==> src/rtl/arb_pkg.sv <==
// Shared definitions for the arbiter request queue.
// Provides the client count, client index enumeration and the wait-counter type.
package arb_pkg;

  // Number of clients feeding the arbiter.
  localparam int N_REQ = 3;

  // Client indices. Also used as bit positions in the packed request and grant vectors.
  typedef enum logic [1:0] {
    CLI_A,
    CLI_B,
    CLI_C
  } client_e;

  // Per-client count of consecutive denied cycles. Saturates at WAIT_SAT.
  typedef logic [1:0] wait_cnt_t;
  localparam wait_cnt_t WAIT_SAT = 2'd3;

endpackage

==> src/rtl/arb_req_fifo.sv <==
// Single-client transaction FIFO for the arbiter request queue.
// The FIFO state (EMPTY, PARTIAL or FULL) is carried entirely by the count register.
// Ports:
//   clk, rst   clock; synchronous active-high reset
//   push       write push_data at the tail (ignored when full)
//   push_data  payload to enqueue
//   pop        drop the head entry (ignored when empty)
//   head_data  current head entry
//   empty      count == 0
//   full       count == DEPTH
//   count      number of stored entries, 0..DEPTH
module arb_req_fifo #(
  parameter int DATA_W = 8,
  parameter int DEPTH  = 4
) (
  input  logic                    clk,
  input  logic                    rst,
  input  logic                    push,
  input  logic [DATA_W-1:0]       push_data,
  input  logic                    pop,
  output logic [DATA_W-1:0]       head_data,
  output logic                    empty,
  output logic                    full,
  output logic [$clog2(DEPTH):0]  count
);

  localparam int PW = $clog2(DEPTH);

  logic [PW-1:0]     wr_ptr_q, wr_ptr_d;
  logic [PW-1:0]     rd_ptr_q, rd_ptr_d;
  logic [PW:0]       count_q, count_d;
  logic [DATA_W-1:0] mem_q [DEPTH];
  logic              do_push, do_pop;

  // Guard both operations so the count can never run past DEPTH or below zero,
  // even if the caller misbehaves.
  assign do_push = push && !full;
  assign do_pop  = pop && !empty;

  // Pointers are exactly log2(DEPTH) bits wide, so incrementing them wraps on their own.
  always_comb begin
    wr_ptr_d = wr_ptr_q;
    rd_ptr_d = rd_ptr_q;
    count_d  = count_q;
    if (do_push) begin
      wr_ptr_d = wr_ptr_q + PW'(1);
    end
    if (do_pop) begin
      rd_ptr_d = rd_ptr_q + PW'(1);
    end
    case ({do_push, do_pop})
      2'b10:   count_d = count_q + (PW+1)'(1);
      2'b01:   count_d = count_q - (PW+1)'(1);
      default: count_d = count_q;
    endcase
  end

  always_ff @(posedge clk) begin
    if (rst) begin
      wr_ptr_q <= '0;
      rd_ptr_q <= '0;
      count_q  <= '0;
    end else begin
      wr_ptr_q <= wr_ptr_d;
      rd_ptr_q <= rd_ptr_d;
      count_q  <= count_d;
    end
  end

  // The storage has no reset. Entries are only visible through count.
  always_ff @(posedge clk) begin
    if (do_push) begin
      mem_q[wr_ptr_q] <= push_data;
    end
  end

  assign head_data = mem_q[rd_ptr_q];
  assign empty     = (count_q == '0);
  assign full      = (count_q == (PW+1)'(DEPTH));
  assign count     = count_q;

endmodule

==> src/rtl/arb_req_queue.sv <==
// Upstream feeder for a 3-way arbiter.
// Each client (A, B, C) has its own FIFO. A non-empty FIFO raises its request.
// A granted head is popped and forwarded in the same cycle.
// The block also watches the arbiter for protocol violations and for starvation.
// Ports:
//   clk, rst                 clock; synchronous active-high reset
//   inX_valid/ready/data     client X enqueue handshake (X = A, B, C)
//   requestX                 to arbiter: X FIFO is non-empty
//   grantX                   from arbiter: combinational answer to requestX
//   issueX_valid/data        granted head of X, forwarded this cycle
//   protocol_err             sticky: grant without request, or all three grants at once
//   starve_err               sticky: a head was denied for more than MAX_WAIT cycles
module arb_req_queue
  import arb_pkg::*;
#(
  parameter int DATA_W   = 8,
  parameter int DEPTH    = 4,
  parameter int MAX_WAIT = 1
) (
  input  logic              clk,
  input  logic              rst,
  input  logic              inA_valid,
  output logic              inA_ready,
  input  logic [DATA_W-1:0] inA_data,
  input  logic              inB_valid,
  output logic              inB_ready,
  input  logic [DATA_W-1:0] inB_data,
  input  logic              inC_valid,
  output logic              inC_ready,
  input  logic [DATA_W-1:0] inC_data,
  output logic              requestA,
  output logic              requestB,
  output logic              requestC,
  input  logic              grantA,
  input  logic              grantB,
  input  logic              grantC,
  output logic              issueA_valid,
  output logic [DATA_W-1:0] issueA_data,
  output logic              issueB_valid,
  output logic [DATA_W-1:0] issueB_data,
  output logic              issueC_valid,
  output logic [DATA_W-1:0] issueC_data,
  output logic              protocol_err,
  output logic              starve_err
);

  localparam int CW = $clog2(DEPTH) + 1;

  logic [N_REQ-1:0]  valid_v, ready_v, push_v, req_v, grant_v, pop_v;
  logic [N_REQ-1:0]  empty_v, full_v;
  logic [DATA_W-1:0] in_data [N_REQ];
  logic [DATA_W-1:0] head_data [N_REQ];
  logic [CW-1:0]     count_v [N_REQ];

  wait_cnt_t wait_q [N_REQ];
  wait_cnt_t wait_d [N_REQ];
  logic      protocol_err_q, protocol_err_d;
  logic      starve_err_q, starve_err_d;

  assign valid_v = {inC_valid, inB_valid, inA_valid};
  assign grant_v = {grantC, grantB, grantA};
  assign in_data[CLI_A] = inA_data;
  assign in_data[CLI_B] = inB_data;
  assign in_data[CLI_C] = inC_data;

  for (genvar i = 0; i < N_REQ; i++) begin : g_cli
    // Readiness and request come from registered FIFO state only.
    // A pop in the same cycle cannot make room for a push, and a push
    // cannot bypass to the arbiter. Both are forced low during reset,
    // so entries being flushed are never offered or issued.
    assign ready_v[i] = !rst && (count_v[i] < CW'(DEPTH));
    assign req_v[i]   = !rst && !empty_v[i];
    assign push_v[i]  = valid_v[i] && ready_v[i];
    assign pop_v[i]   = grant_v[i] && req_v[i];

    arb_req_fifo #(
      .DATA_W (DATA_W),
      .DEPTH  (DEPTH)
    ) u_fifo (
      .clk       (clk),
      .rst       (rst),
      .push      (push_v[i]),
      .push_data (in_data[i]),
      .pop       (pop_v[i]),
      .head_data (head_data[i]),
      .empty     (empty_v[i]),
      .full      (full_v[i]),
      .count     (count_v[i])
    );

    full_matches_count : assert property (@(posedge clk) full_v[i] == (count_v[i] == CW'(DEPTH)));
  end

  // The wait counter measures how long a head has been continuously denied.
  // The flags compare the registered counters, so an over-long wait
  // shows up one edge after the counter crosses MAX_WAIT.
  always_comb begin
    protocol_err_d = protocol_err_q | (|(grant_v & ~req_v)) | (&grant_v);
    starve_err_d   = starve_err_q;
    for (int i = 0; i < N_REQ; i++) begin
      if (!req_v[i] || grant_v[i]) begin
        wait_d[i] = '0;
      end else if (wait_q[i] != WAIT_SAT) begin
        wait_d[i] = wait_q[i] + wait_cnt_t'(1);
      end else begin
        wait_d[i] = wait_q[i];
      end
      if (wait_q[i] > wait_cnt_t'(MAX_WAIT)) begin
        starve_err_d = 1'b1;
      end
    end
  end

  always_ff @(posedge clk) begin
    if (rst) begin
      for (int i = 0; i < N_REQ; i++) begin
        wait_q[i] <= '0;
      end
      protocol_err_q <= 1'b0;
      starve_err_q   <= 1'b0;
    end else begin
      for (int i = 0; i < N_REQ; i++) begin
        wait_q[i] <= wait_d[i];
      end
      protocol_err_q <= protocol_err_d;
      starve_err_q   <= starve_err_d;
    end
  end

  assign inA_ready    = ready_v[CLI_A];
  assign inB_ready    = ready_v[CLI_B];
  assign inC_ready    = ready_v[CLI_C];
  assign requestA     = req_v[CLI_A];
  assign requestB     = req_v[CLI_B];
  assign requestC     = req_v[CLI_C];
  assign issueA_valid = pop_v[CLI_A];
  assign issueB_valid = pop_v[CLI_B];
  assign issueC_valid = pop_v[CLI_C];
  assign issueA_data  = head_data[CLI_A];
  assign issueB_data  = head_data[CLI_B];
  assign issueC_data  = head_data[CLI_C];
  assign protocol_err = protocol_err_q;
  assign starve_err   = starve_err_q;

endmodule

==> config.mk <==
export PLATFORM = ihp-sg13g2
export DESIGN_NAME = arb_req_queue
export DESIGN_NICKNAME = d
export VERILOG_FILES = /design/src/rtl/arb_pkg.sv /design/src/rtl/arb_req_fifo.sv /design/src/rtl/arb_req_queue.sv
export SDC_FILE = /design/constraint.sdc
export NUM_CORES = 1
export LEC_CHECK = 0
export BUFFER_PORTS_ARGS = -buffer_cell sg13g2_buf_2
export CAP_MARGIN = 40
export CORE_MARGIN = 20
export CORE_UTILIZATION = 58
export CTS_CLUSTER_DIAMETER = 200
export CTS_CLUSTER_SIZE = 5
export DETAILED_ROUTE_END_ITERATION = 7
export PLACE_DENSITY_LB_ADDON = 0.05
export SLEW_MARGIN = 20
export SYNTH_ARGS = -nofsm -noshare
export SYNTH_HDL_FRONTEND = slang
export SYNTH_HIERARCHICAL = 1
export SYNTH_SLANG_ARGS = --single-unit
==> constraint.sdc <==
create_clock -name clk -period 1.7 [get_ports clk]
set_clock_uncertainty 0.05 [all_clocks]
set_input_delay 0.085 -clock clk [delete_from_list [all_inputs] [get_ports clk]]
set_output_delay 0.085 -clock clk [all_outputs]
set_load 0.01 [all_outputs]
### Word-level counts from Yosys, hierarchy flattened

Memory sizes are Yosys's and may differ from the RTL's. A register that Yosys moved wholly into a read port is not among the register bits.
Index checks and enable logic that the tools add are counted.

* $add $sub $neg: 15
* $lt $le $gt $ge: 6
* equal/unequal tests: 12
* multiplexer cells: 30
* bitwise logic cells: 7
* reduce and logical (&&, ||, !) cells: 40

Operator list (count)
* $mux W2: 15
* $add A2 B1 Y2 const B: 9
* $logic_and A1 B1 Y1: 18
* $pmux W3 S2: 3
* $mux W1: 12
* $logic_not A1 Y1: 10
* $add A3 B1 Y3 const B: 3
* $eq A3 B3 Y1 const B: 3
* $logic_not A3 Y1: 3
* $lt A3 B3 Y1 const B: 3
* $sub A3 B1 Y3 const B: 3
* $eq A2 B1 Y1 const B: 3
* $eq A2 B2 Y1 const B: 3
* $gt A2 B1 Y1 const B: 3
* $ne A2 B2 Y1 const B: 3
* $reduce_bool A2 Y1: 3
* $or A1 B1 Y1: 5
* $and A3 B3 Y3: 1
* $logic_or A1 B1 Y1: 3
* $not A3 Y3: 1
* $reduce_and A3 Y1: 1
* $reduce_bool A3 Y1: 1
* $reduce_or A3 Y1: 1

* bits in registers: 23
* memory bits (writable): 102
* output and inout port bits: 35
* memories kept: 4

Memory list
* g_cli[0].u_fifo.mem_q: words 4, width 8, read ports 1, clocked after Yosys merged registers in 1, write ports 1, line arb_req_fifo.sv:32 `logic [DATA_W-1:0] mem_q [DEPTH];`
* g_cli[1].u_fifo.mem_q: words 4, width 8, read ports 1, clocked after Yosys merged registers in 1, write ports 1, line arb_req_fifo.sv:32
* g_cli[2].u_fifo.mem_q: words 4, width 8, read ports 1, clocked after Yosys merged registers in 1, write ports 1, line arb_req_fifo.sv:32
* wait_q: words 3, width 2, read ports 3, clocked after Yosys merged registers in 0, write ports 3, line arb_req_queue.sv:55 `wait_cnt_t wait_q [N_REQ];`

### Depth between registers and ports, before layout

Gate-level depths: netlist (run 1).

* depth in word-level cells: 8
* depth in mapped cells: 8
* mapped depth without buffers: 7

### Hierarchy

The synthesis (run 1) kept the hierarchy.

By module, submodules not included
* arb_req_fifo at g_cli[0].u_fifo ...: times used 2, cells an instance 132, area each 3423.8 µm², sequential area each 2008.5 µm²
* arb_req_fifo at g_cli[2].u_fifo: times used 1, cells an instance 134, area each 3458.2 µm², sequential area each 2008.5 µm²
* arb_req_queue: times used 1, cells an instance 40, area each 789.3 µm², sequential area each 391.9 µm²

### Worst setup path after synthesis (run 1)

OpenSTA, ideal clock, no wires.

* path kind: register -> register
* start point: register g_cli[2].u_fifo.count_q[1]
* end point: register g_cli[2].u_fifo.count_q[2]
* library setup time: 139 ps
* data arrival time: 1253 ps
* slack: 259 ps
* stages on the path, launching flop included: 9
* buffers on the path: 1
* period minus slack after synthesis: 1441 ps
* path through: dfrbpq_1 -> buf_16 -> nor3_1 -> nor2_1 -> and2_1 -> inv_1 -> and3_1 -> nor2_1 -> nor4_1

* cells in the longest elaborated chain, start to end: 7

Ends and longest elaborated chain
* start, declared: line arb_req_fifo.sv:31 `logic [PW:0] count_q, count_d;`
* start signal, assigned: line arb_req_fifo.sv:66 `count_q <= count_d;`
* $logic_not A3 Y1 (*): line arb_req_fifo.sv:78 `assign empty = (count_q == '0);`
* named net empty_v[2]: line arb_req_queue.sv:50 `logic [N_REQ-1:0] empty_v, full_v;`
* $logic_not A1 Y1 (*): line arb_req_queue.sv:72 `assign req_v[i] = !rst && !empty_v[i];`
* $logic_and A1 B1 Y1 (*): line arb_req_queue.sv:72
* named net requestC: line arb_req_queue.sv:33 `output logic requestC,`
* $logic_and A1 B1 Y1 (*): line arb_req_queue.sv:74 `assign pop_v[i] = grant_v[i] && req_v[i];`
* named net issueC_valid: line arb_req_queue.sv:41 `output logic issueC_valid,`
* $logic_and A1 B1 Y1 (*): line arb_req_fifo.sv:38 `assign do_pop = pop && !empty;`
* $eq A2 B1 Y1 / $eq A2 B2 Y1 (equally long branches): line arb_req_fifo.sv:51 `case ({do_push, do_pop})`
* $pmux W3 S2 / $reduce_bool A2 Y1 (equally long branches)

Mark *: on every way through the listed nets, which the timed path passes. The rest lies on a longest branch.
A chain may end at the register's enable or synchronous reset.

### Final worst setup path (run 1)

* start point: register g_cli[2].u_fifo.count_q[2]
* end point: memory g_cli[2].u_fifo.mem_q[1][5]

* cells in the longest elaborated chain, start to end: 6

Ends and longest elaborated chain
* $lt A3 B3 Y1: line arb_req_queue.sv:71 `assign ready_v[i] = !rst && (count_v[i] < CW'(DEPTH));`
* $logic_and A1 B1 Y1: line arb_req_queue.sv:71
* $logic_and A1 B1 Y1: line arb_req_queue.sv:73 `assign push_v[i] = valid_v[i] && ready_v[i];`
* named net push_v[2]: line arb_req_queue.sv:49 `logic [N_REQ-1:0] valid_v, ready_v, push_v, req_v, grant_v, pop_v;`
* $logic_and A1 B1 Y1: line arb_req_fifo.sv:37 `assign do_push = push && !full;`
* $mux W1: line arb_req_fifo.sv:72 `if (do_push) begin`
* $mux W1 (not written as such): line arb_req_fifo.sv:73 `mem_q[wr_ptr_q] <= push_data;`
* end, declared: line arb_req_fifo.sv:32

The timed path passes the listed nets, and every way through them passes these cells.

==> results of run 1 <==
-- what timing repair did --
item                                   CTS  global route
endpoints found under the hold margin  111             0
hold buffers                            29             0
gates resized for setup                  0             0
-- cell usage in the layout, fill, tap and decap left out, drive strengths merged, types with 7 or more instances in the layout --
master	count
dlygate4sd3	29
nor4	10
buf	135
nand2b	11
xor2	7
and2	10
nor3	9
inv	9
a21oi	9
o21ai	9
dfrbpq	131
nor2	38
tiehi	131
mux2	99
mux4	24
nor2b	19
-- where the power goes --
part,internal (mW),switching (mW)
sequential,4.79,0.165
combinational,0.464,0.258
clock,1.40,0.868
total,6.65,1.29
-- final cells by class --
| cell class | instances | area, µm² |
|---|---|---|
| timing repair buffer | 115 | 1220 |
| clock buffer | 49 | 856 |
| fill | 719 | 4440 |
| clock inverter | 3 | 16.3 |
| inverter | 6 | 32.7 |
| multi-input combinational | 276 | 4290 |
| tie | 131 | 951 |
| sequential | 131 | 6420 |
-- final timing paths --
kind	to	slack (ns)	cells after the start
worst max-delay path	g_cli[2].u_fifo/mem_q[1][5]	0.19	6
worst min-delay path	g_cli[2].u_fifo/count[0]	0.04	5
worst max register to register	g_cli[2].u_fifo/mem_q[1][5]	0.19	6
worst min register to register	g_cli[2].u_fifo/mem_q[2][2]	0.27	1
-- registers in the layout, indices dropped and copies added, names as in the netlist, named ones only --
name / cells
wait_q: 6
protocol_err: 1
g_cli.u_fifo/count: 9
g_cli.u_fifo/rd_ptr_q: 6
g_cli.u_fifo/mem_q: 96
g_cli.u_fifo/wr_ptr_q: 6
starve_err: 1
-- metal layers --
metal / wire, µm / GRT usage [%]
Metal5: 0 / 0
Metal4: 140 / 0
Metal3: 7340 / 11.5
Metal2: 9840 / 19.8
-- through the flow --
| stage | util [%] | power, mW | worst slack, ns |
|---|---|---|---|
| 2_1_floorplan | - | 5.42 | 0.259 |
| 3_3_place_gp | 68.3 | 5.65 | 0.226 |
| 3_5_place_dp | 68.3 | 5.68 | 0.207 |
| 4_1_cts | 75.6 | 7.98 | 0.187 |
| 5_1_grt | 75.6 | 8.23 | 0.0724 |
| 6_report | 75.6 | 7.94 | 0.188 |
-- worst max-delay path, delay by kind of cell (launching register included) --
kind / cells / cell delay, ns
buffers and inverters: 1 / 0.27
DFF: 1 / 0.23
muxes: 1 / 0.23
AOI/OAI and AO/OA: 1 / 0.22
and+or+nand+nor: 3 / 0.40
==> metrics.md, run 1 <==
| Metric | Value |
|---|---|
| Worst stage delay on the critical path | `0.27 ns` |
| Post-DP HPWL | `12200 µm` |
| Clock tree from TritonCTS | `built` |
| Worst Setup SP | `g_cli[2].u_fifo/count[2]` |
| Core ar. | `0.0182 mm²` |
| Unrepaired setup endpoints after global routing | `false` |
| Final period utilization | `88.9%` |
| Tapcells | `0` |
| FF-to-FF Start | `g_cli[2].u_fifo/count[2]` |
| Pwr Density | `576 mW/mm²` |
| Post-CTS setup buffers | `0` |
| CP Capture Type | `register` |
| Hold Fails Final Rpt | `0` |
| Initial Util | `60.8%` |
| Worst hold path class | `in2reg` |
| Number of global-route vias before repair | `4260` |
| Iter 0 DRT Violations | `129` |
| Post-synthesis area per instance | `25.5 µm²` |
| Synthesis-to-finish area growth | `24.5%` |
| I/O pins | `67` |
| Worst IR Drop VDD | `0.00312 V` |
| Global Route Usage Sum | `7.58%` |
| Initial antenna violation count | `0` |
| Rows | `35` |
| Max Freq | `0.662 GHz` |
| Post-DP Area | `0.0124 mm²` |
| Vias/cell | `5.51` |
| Total die area | `0.0317 mm²` |
| Hold_sp | `inC_valid` |
| Pins Over Slew Limit | `0` |
| Slowest cell on crit path | `buf_1` |
| Slew @ Worst Pin | `0.447 ns` |
| Final min period | `1.51 ns` |
| Routed length per instance | `24.4 µm` |
| Final setup vio count | `0` |
| Global-route wire length before repair | `27600 µm` |
| WP data arrival | `1.76 ns` |
| P_leak | `376 nW` |
| Largest net degree at the start of global routing | `17` |
| Clock transition at path regs | `0.04 ns` |
| Fin cells | `711` |
| Crit path max fanout | `8` |
| Slew headroom | `82.2%` |
| Failing checks | `max-fanout violations` |
| CTS Root Buffer Type | `buf_4` |
| Worst setup SP type | `register` |
| CTS sink count | `131` |
| Crit path cell chain | `nor2_1 -> and2_1 -> o21ai_1 -> nor2b_1 -> buf_1 -> mux2_1` |
| DRC viols | `0` |
| CTS Buf Count | `49` |
| Synth warn | `7` |
| Worst path required time | `1.95 ns` |
| Clock buffer depth | `3` |
| PortBufs | `66` |
| Mapped cell area | `0.0111 mm²` |
| Final instance area | `0.0138 mm²` |
| Placed cell count | `630` |
| H-tree depth | `5` |
| ANT cells | `0` |
| Antenna Nets Post-Route | `0` |
| NumNets Final | `742` |
| Clock latency on the worst-skew pair | `0.42 ns` |
| Kind of critical path | `reg2reg` |
| Total length of routed wires | `17300 µm` |
| Worst hold slack | `0.0439 ns` |
| Max cap viols | `0` |
| Gp weighted congestion | `0.500` |
| Mapped Cells | `435` |
| Via count | `3917` |
| Max-fanout violation count | `1` |
| Die width | `178 µm` |
| DRT Pass-1 Iters | `4` |
| Outcome | `finished with violations` |
| Share of layout cells above drive strength 1 | `19.1%` |
| GRT overflow | `0` |
| Setup_tns | `0 ns` |
| Die height | `178 µm` |
(Power assumes the default switching activity.)
==> run 2, diff against run 1 <==
Settings changed: ABC_AREA set to 1.
==> run 2 against run 1 <==
- utilization is 1.6 points higher
- global-route usage is 1.3 points higher
- worst hold slack worse by 0.035 ns
- critical endpoint is now g_cli[1].u_fifo/mem_q[1][7]
- first-iteration DRC count is 74% higher
- routed wire length is 19% higher
- highest routed layer is now Metal5
- setup slack better by 0.078 ns
- die area is 1.7% higher
- sequential share of layout area is 2.7 points lower
- total power is 25% higher
- the flow still finishes with violations (max-fanout violations)
- sequential power is 2% higher
- cell count is 39% higher
- count of clock-buffer cells in the layout stayed put
==> metrics.md, run 2 <==
| Metric | Value |
|---|---|
| Worst setup SP type | `register` |
| Kind of critical path | `reg2reg` |
| PortBufs | `66` |
| ANT cells | `0` |
| WL Metal2 | `11500 µm` |
| Hold Fails Final Rpt | `0` |
| Routed wl Metal4 | `564 µm` |
| Final setup vio count | `0` |
| Pins Over Slew Limit | `0` |
| Biggest register | `g_cli.u_fifo/mem_q` |
| Worst hold slack | `0.00908 ns` |
| Post-synthesis area per instance | `16.1 µm²` |
| Initial Util | `59.8%` |
| Share of layout cells above drive strength 1 | `13.9%` |
| Final core utilization | `77.3%` |
| Worst hold path class | `in2reg` |
| Iter 0 DRT Violations | `224` |
| Final period utilization | `84.3%` |
| Die width | `180 µm` |
| Pwr Density | `680 mW/mm²` |
| H-tree depth | `5` |
| Crit path max fanout | `7` |
| CTS resizes | `0` |
| Crit path cell chain | `nor2_1 -> and2_1 -> inv_1 -> a21oi_2 -> nand3_1 -> buf_1 -> o21ai_1` |
| Slew headroom | `87.6%` |
| Dpl ws | `0.278 ns` |
| Most frequent cells in the layout | `nand2_1, dfrbpq_1, tiehi, o21ai_1, inv_1` |
| Global Route Usage Sum | `8.87%` |
| Largest register FFs | `96` |
| Clock buffer depth | `3` |
| Final WS setup | `0.266 ns` |
| Routed length per instance | `20.8 µm` |
| Worst path required time | `1.88 ns` |
| Vias/cell | `5.39` |
| Worst stage delay on the critical path | `0.31 ns` |
| Tapcells | `0` |
| Largest net degree at the start of global routing | `17` |
| Final min period | `1.43 ns` |
| Gp weighted congestion | `0.499` |
| Core ar. | `0.0189 mm²` |
| Worst IR Drop VDD | `0.0145 V` |
| I/O pins | `67` |
| Rows | `36` |
| Mapped cell area | `0.0113 mm²` |
| Post-DP HPWL | `14500 µm` |
| Mapped Cells | `704` |
| CTS Buf Count | `49` |
| Wire length on Metal3 | `8440 µm` |
| Max Freq | `0.698 GHz` |
| CTS Root Buffer Type | `buf_8` |
| DRT Pass-1 Iters | `4` |
| Slowest cell on crit path | `nand3_1` |
| P_leak | `373 nW` |
| Max-fanout violation count | `1` |
| Clock latency on the worst-skew pair | `0.36 ns` |
| Failing checks | `max-fanout violations` |
| Synthesis-to-finish area growth | `29.2%` |
| Synth warn | `7` |
| GRT overflow | `0` |
| Commonest non-fill, non-tap cell in the layout | `nand2_1` |
| CP Capture Type | `register` |
| Antenna Nets Post-Route | `0` |
| DRC viols | `0` |
| Slew @ Worst Pin | `0.311 ns` |
| Total die area | `0.0323 mm²` |
| WP data arrival | `1.61 ns` |
| Unrepaired setup endpoints after global routing | `false` |
| Total length of routed wires | `20600 µm` |
| CTS sink count | `131` |
| Clock transition at path regs | `0.02 ns` |
| Die height | `180 µm` |
| Setup_tns | `0 ns` |
| Via count | `5321` |
| Outcome | `finished with violations` |
| Clock tree from TritonCTS | `built` |
| Number of global-route vias before repair | `5403` |
| NumNets Final | `1018` |
| Global-route wire length before repair | `33200 µm` |
| Initial antenna violation count | `0` |
| Max cap viols | `0` |
## run 2: timing repair
item / in CTS / in global routing
setup buffers: 0 / 0
endpoints found under the hold margin: 105 / 0
hold buffers: 29 / 0
## run 2: power breakdown
part / internal, mW / switching (mW)
logic: 0.412 / 0.556
registers: 4.88 / 0.192
clock network: 2.79 / 1.12
total: 8.08 / 1.87
## run 2: cell type report
type                            count  area [µm²]
Clock inverter                      3        16.3
Clock buffer                       49        1500
Inverter                           72         392
Tie cell                          131         951
Multi-Input combinational cell    462        3960
Timing Repair Buffer              139        1400
Sequential cell                   131        6420
Fill cell                         807        4310
## run 2: routing by layer
metal | global-route usage (%) | share of wire (%) | vias to the layer above
Metal4 | 0 | 2.7 | 4
Metal5 | 0 | 0.11 | -
Metal1 | - | - | 2848
Metal2 | 23.0 | 56 | 2362
Metal3 | 13.5 | 41 | 107
## run 2: final timing paths
check | startpoint | end | slack (ns) | depth (start not counted)
hold reg to reg | wait_q[0][0] | wait_q[0][0] | 0.22 | 1
setup / recovery | g_cli[1].u_fifo/count[2] | g_cli[1].u_fifo/mem_q[1][7] | 0.27 | 7
hold / removal | rst | g_cli[2].u_fifo/count[1] | 0.009 | 3
setup reg to reg | g_cli[1].u_fifo/count[2] | g_cli[1].u_fifo/mem_q[1][7] | 0.27 | 7
## run 2: critical path, delay by kind of cell (launching register included)
kind | cells | cell delay (ns)
compound gates | 2 | 0.26
simple gates | 3 | 0.54
buf+inv | 2 | 0.24
flops | 1 | 0.22
## run 2: through the flow
step / total power [mW] / instance area (µm²) / std cells
floorplan: 5.68 / 12200 / 831
global placement: 5.96 / 12600 / 906
detailed placement: 6.01 / 12600 / 906
CTS: 9.99 / 14600 / 987
global route: 10.3 / 14600 / 987
finish: 9.95 / 14600 / 987
==> run 3, diff against run 2 <==
Clock period 1.7 ns to 1.4 ns, I/O delays scaled along.
==> run 3 against run 2 <==
- the run still ends with max-fanout violations unresolved
- largest power group unchanged
- maximum frequency is 9.0% higher
- count of clock-buffer cells in the layout stayed put
- first-iteration DRC count is 21% higher
- sequential power is 21% higher
- critical endpoint is now g_cli[2].u_fifo/mem_q[0][5]
==> metrics.md, run 3 (synthesized netlist as in run 2, its figures left out) <==
| Metric | Value |
|---|---|
| Hold Crit Depth | `5` |
| Final setup vio count | `0` |
| Commonest non-fill, non-tap cell in the layout | `nand2_1` |
| Vias/cell | `5.34` |
| Worst hold path class | `in2reg` |
| I/O pins | `67` |
| Via count | `5395` |
| Synthesis-to-finish area growth | `31.9%` |
| Crit path cell chain | `nor2_1 -> and2_1 -> inv_1 -> a21oi_2 -> nand3_1 -> buf_1 -> o21ai_1` |
| P_leak | `365 nW` |
| Worst reg2reg path endpoint | `g_cli[2].u_fifo/mem_q[0][5]` |
| Final WS setup | `0.0842 ns` |
| Clock latency on the worst-skew pair | `0.36 ns` |
| Kind of critical path | `reg2reg` |
| Clock transition at path regs | `0.02 ns` |
| DRC viols | `0` |
| FF-to-FF Start | `g_cli[2].u_fifo/count[2]` |
| Worst stage delay on the critical path | `0.22 ns` |
| Gp weighted congestion | `0.498` |
| Pins Over Slew Limit | `0` |
| Final period utilization | `94.0%` |
| Rows | `36` |
| Crit path max fanout | `8` |
| Iter 0 DRT Violations | `271` |
| Worst setup SP type | `register` |
| Antenna Nets Post-Route | `0` |
| Core ar. | `0.0189 mm²` |
| Tapcells | `0` |
| Hold_sp | `inA_valid` |
| Fill cell count | `775` |
| H-tree depth | `5` |
| Die height | `180 µm` |
| CTS sink count | `131` |
| Post-DP HPWL | `14500 µm` |
| Global-route wire length before repair | `32500 µm` |
| Worst IR Drop VDD | `0.0164 V` |
| Hold Fails Final Rpt | `0` |
| ANT cells | `0` |
| Max-fanout violation count | `1` |
| Share of layout cells above drive strength 1 | `15.7%` |
| Final min period | `1.32 ns` |
| Slew @ Worst Pin | `0.209 ns` |
| Min-Delay Endpoint | `g_cli[0].u_fifo/wr_ptr_q[1]` |
| Die width | `180 µm` |
| Pwr Density | `811 mW/mm²` |
| Max Freq | `0.760 GHz` |
| Slowest cell on crit path | `nand3_1` |
| Slew headroom | `91.7%` |
| Failing checks | `max-fanout violations` |
| Largest register FFs | `96` |
| Most frequent cells in the layout | `nand2_1, dfrbpq_1, tiehi, o21ai_1, buf_2` |
| CTS Root Buffer Type | `buf_8` |
| Clock tree from TritonCTS | `built` |
| Total die area | `0.0323 mm²` |
| WP data arrival | `1.49 ns` |
| Worst path required time | `1.57 ns` |
| Power, Total | `12.1 mW` |
| Initial Util | `59.8%` |
| CTS Buf Count | `49` |
| CP Capture Type | `register` |
| Total length of routed wires | `20300 µm` |
| GRT overflow | `0` |
| Number of global-route vias before repair | `5460` |
| Cell depth of the worst flop-to-flop path | `7` |
| Largest net degree at the start of global routing | `17` |
| Dpl ws | `-0.0271 ns` |
| NumNets Final | `1041` |
| Global Route Usage Sum | `8.59%` |
| DRT Pass-1 Iters | `4` |
| Biggest register | `g_cli.u_fifo/mem_q` |
| Initial antenna violation count | `0` |
| Clock buffer depth | `3` |
| R2r setup slk | `0.08 ns` |
| Setup_tns | `0 ns` |
| Max cap viols | `0` |
| Routed length per instance | `20.1 µm` |
| Outcome | `finished with violations` |
| PortBufs | `66` |
==> run 3: changes by cell type in the layout (fill, tap and decap cells not counted), sizes merged <==
cell | before | now
buf | 159 | 181
dlygate4sd3 | 29 | 30
==> run 3: worst max path at each step <==
stage	slack (ns)	cells past startpoint	startpoint	end
3_3_place_gp	0.01	8	g_cli[1].u_fifo/count[2]	g_cli[1].u_fifo/count[0]
5_1_grt	-0.002	8	g_cli[1].u_fifo/count[1]	g_cli[1].u_fifo/count[0]
3_5_place_dp	-0.03	8	g_cli[1].u_fifo/count[2]	g_cli[1].u_fifo/count[0]
4_1_cts	0.007	5	register	issueB_data[6]
6_report	0.08	7	g_cli[2].u_fifo/count[2]	g_cli[2].u_fifo/mem_q[0][5]
2_1_floorplan	0.16	8	g_cli[0].u_fifo/count[2]	g_cli[0].u_fifo/count[0]
==> run 3: critical path: cells and delay by family (launching register included) <==
kind / cells / cell delay (ns)
DFF: 1 / 0.21
AOI/OAI and AO/OA: 2 / 0.25
and+or+nand+nor: 3 / 0.43
buffers and inverters: 2 / 0.24
==> run 3: area by class of cell <==
class                           count  area, µm²  area share [%]
Sequential cell                   131       6420            43.0
Tie cell                          131        951            6.37
Clock inverter                      3       16.3           0.109
Clock buffer                       49       1500            10.1
Inverter                           72        394            2.64
Multi-Input combinational cell    462       3970            26.6
Timing Repair Buffer              162       1680            11.2
==> run 3: metrics by stage <==
step | cell area (µm²) | cells | hold WS (ns) | util, %
6_report | 14900 | 1010 | 0.0275 | 78.8
5_1_grt | 14900 | 1010 | 0.0183 | 78.8
4_1_cts | 14800 | 997 | 0.0101 | 78.1
3_5_place_dp | 12700 | 912 | 0.215 | 67.3
3_3_place_gp | 12700 | 912 | 0.208 | 67.3
2_1_floorplan | 12200 | 831 | 0.0727 | -
==> run 3: metal layers <==
layer   track usage, %  wire, µm  up-vias
Metal5               0         0        -
Metal4          0.0567       512        0
Metal3            12.9      8330      109
Metal2            22.5     11500     2403
Metal1               -         -     2883
==> run 3: power breakdown <==
part | switching (mW) | internal (mW)
clock | 1.35 | 3.38
sequential | 0.235 | 5.93
combinational | 0.685 | 0.517
total | 2.27 | 9.83
==> run 3: timing repair <==
item	4_1_cts	5_1_grt
setup buffers	3	13
setup endpoints to repair	10	41
gates resized for setup	1	5
hold buffers	30	0
pin swaps	1	8
endpoints found under the hold margin	108	0
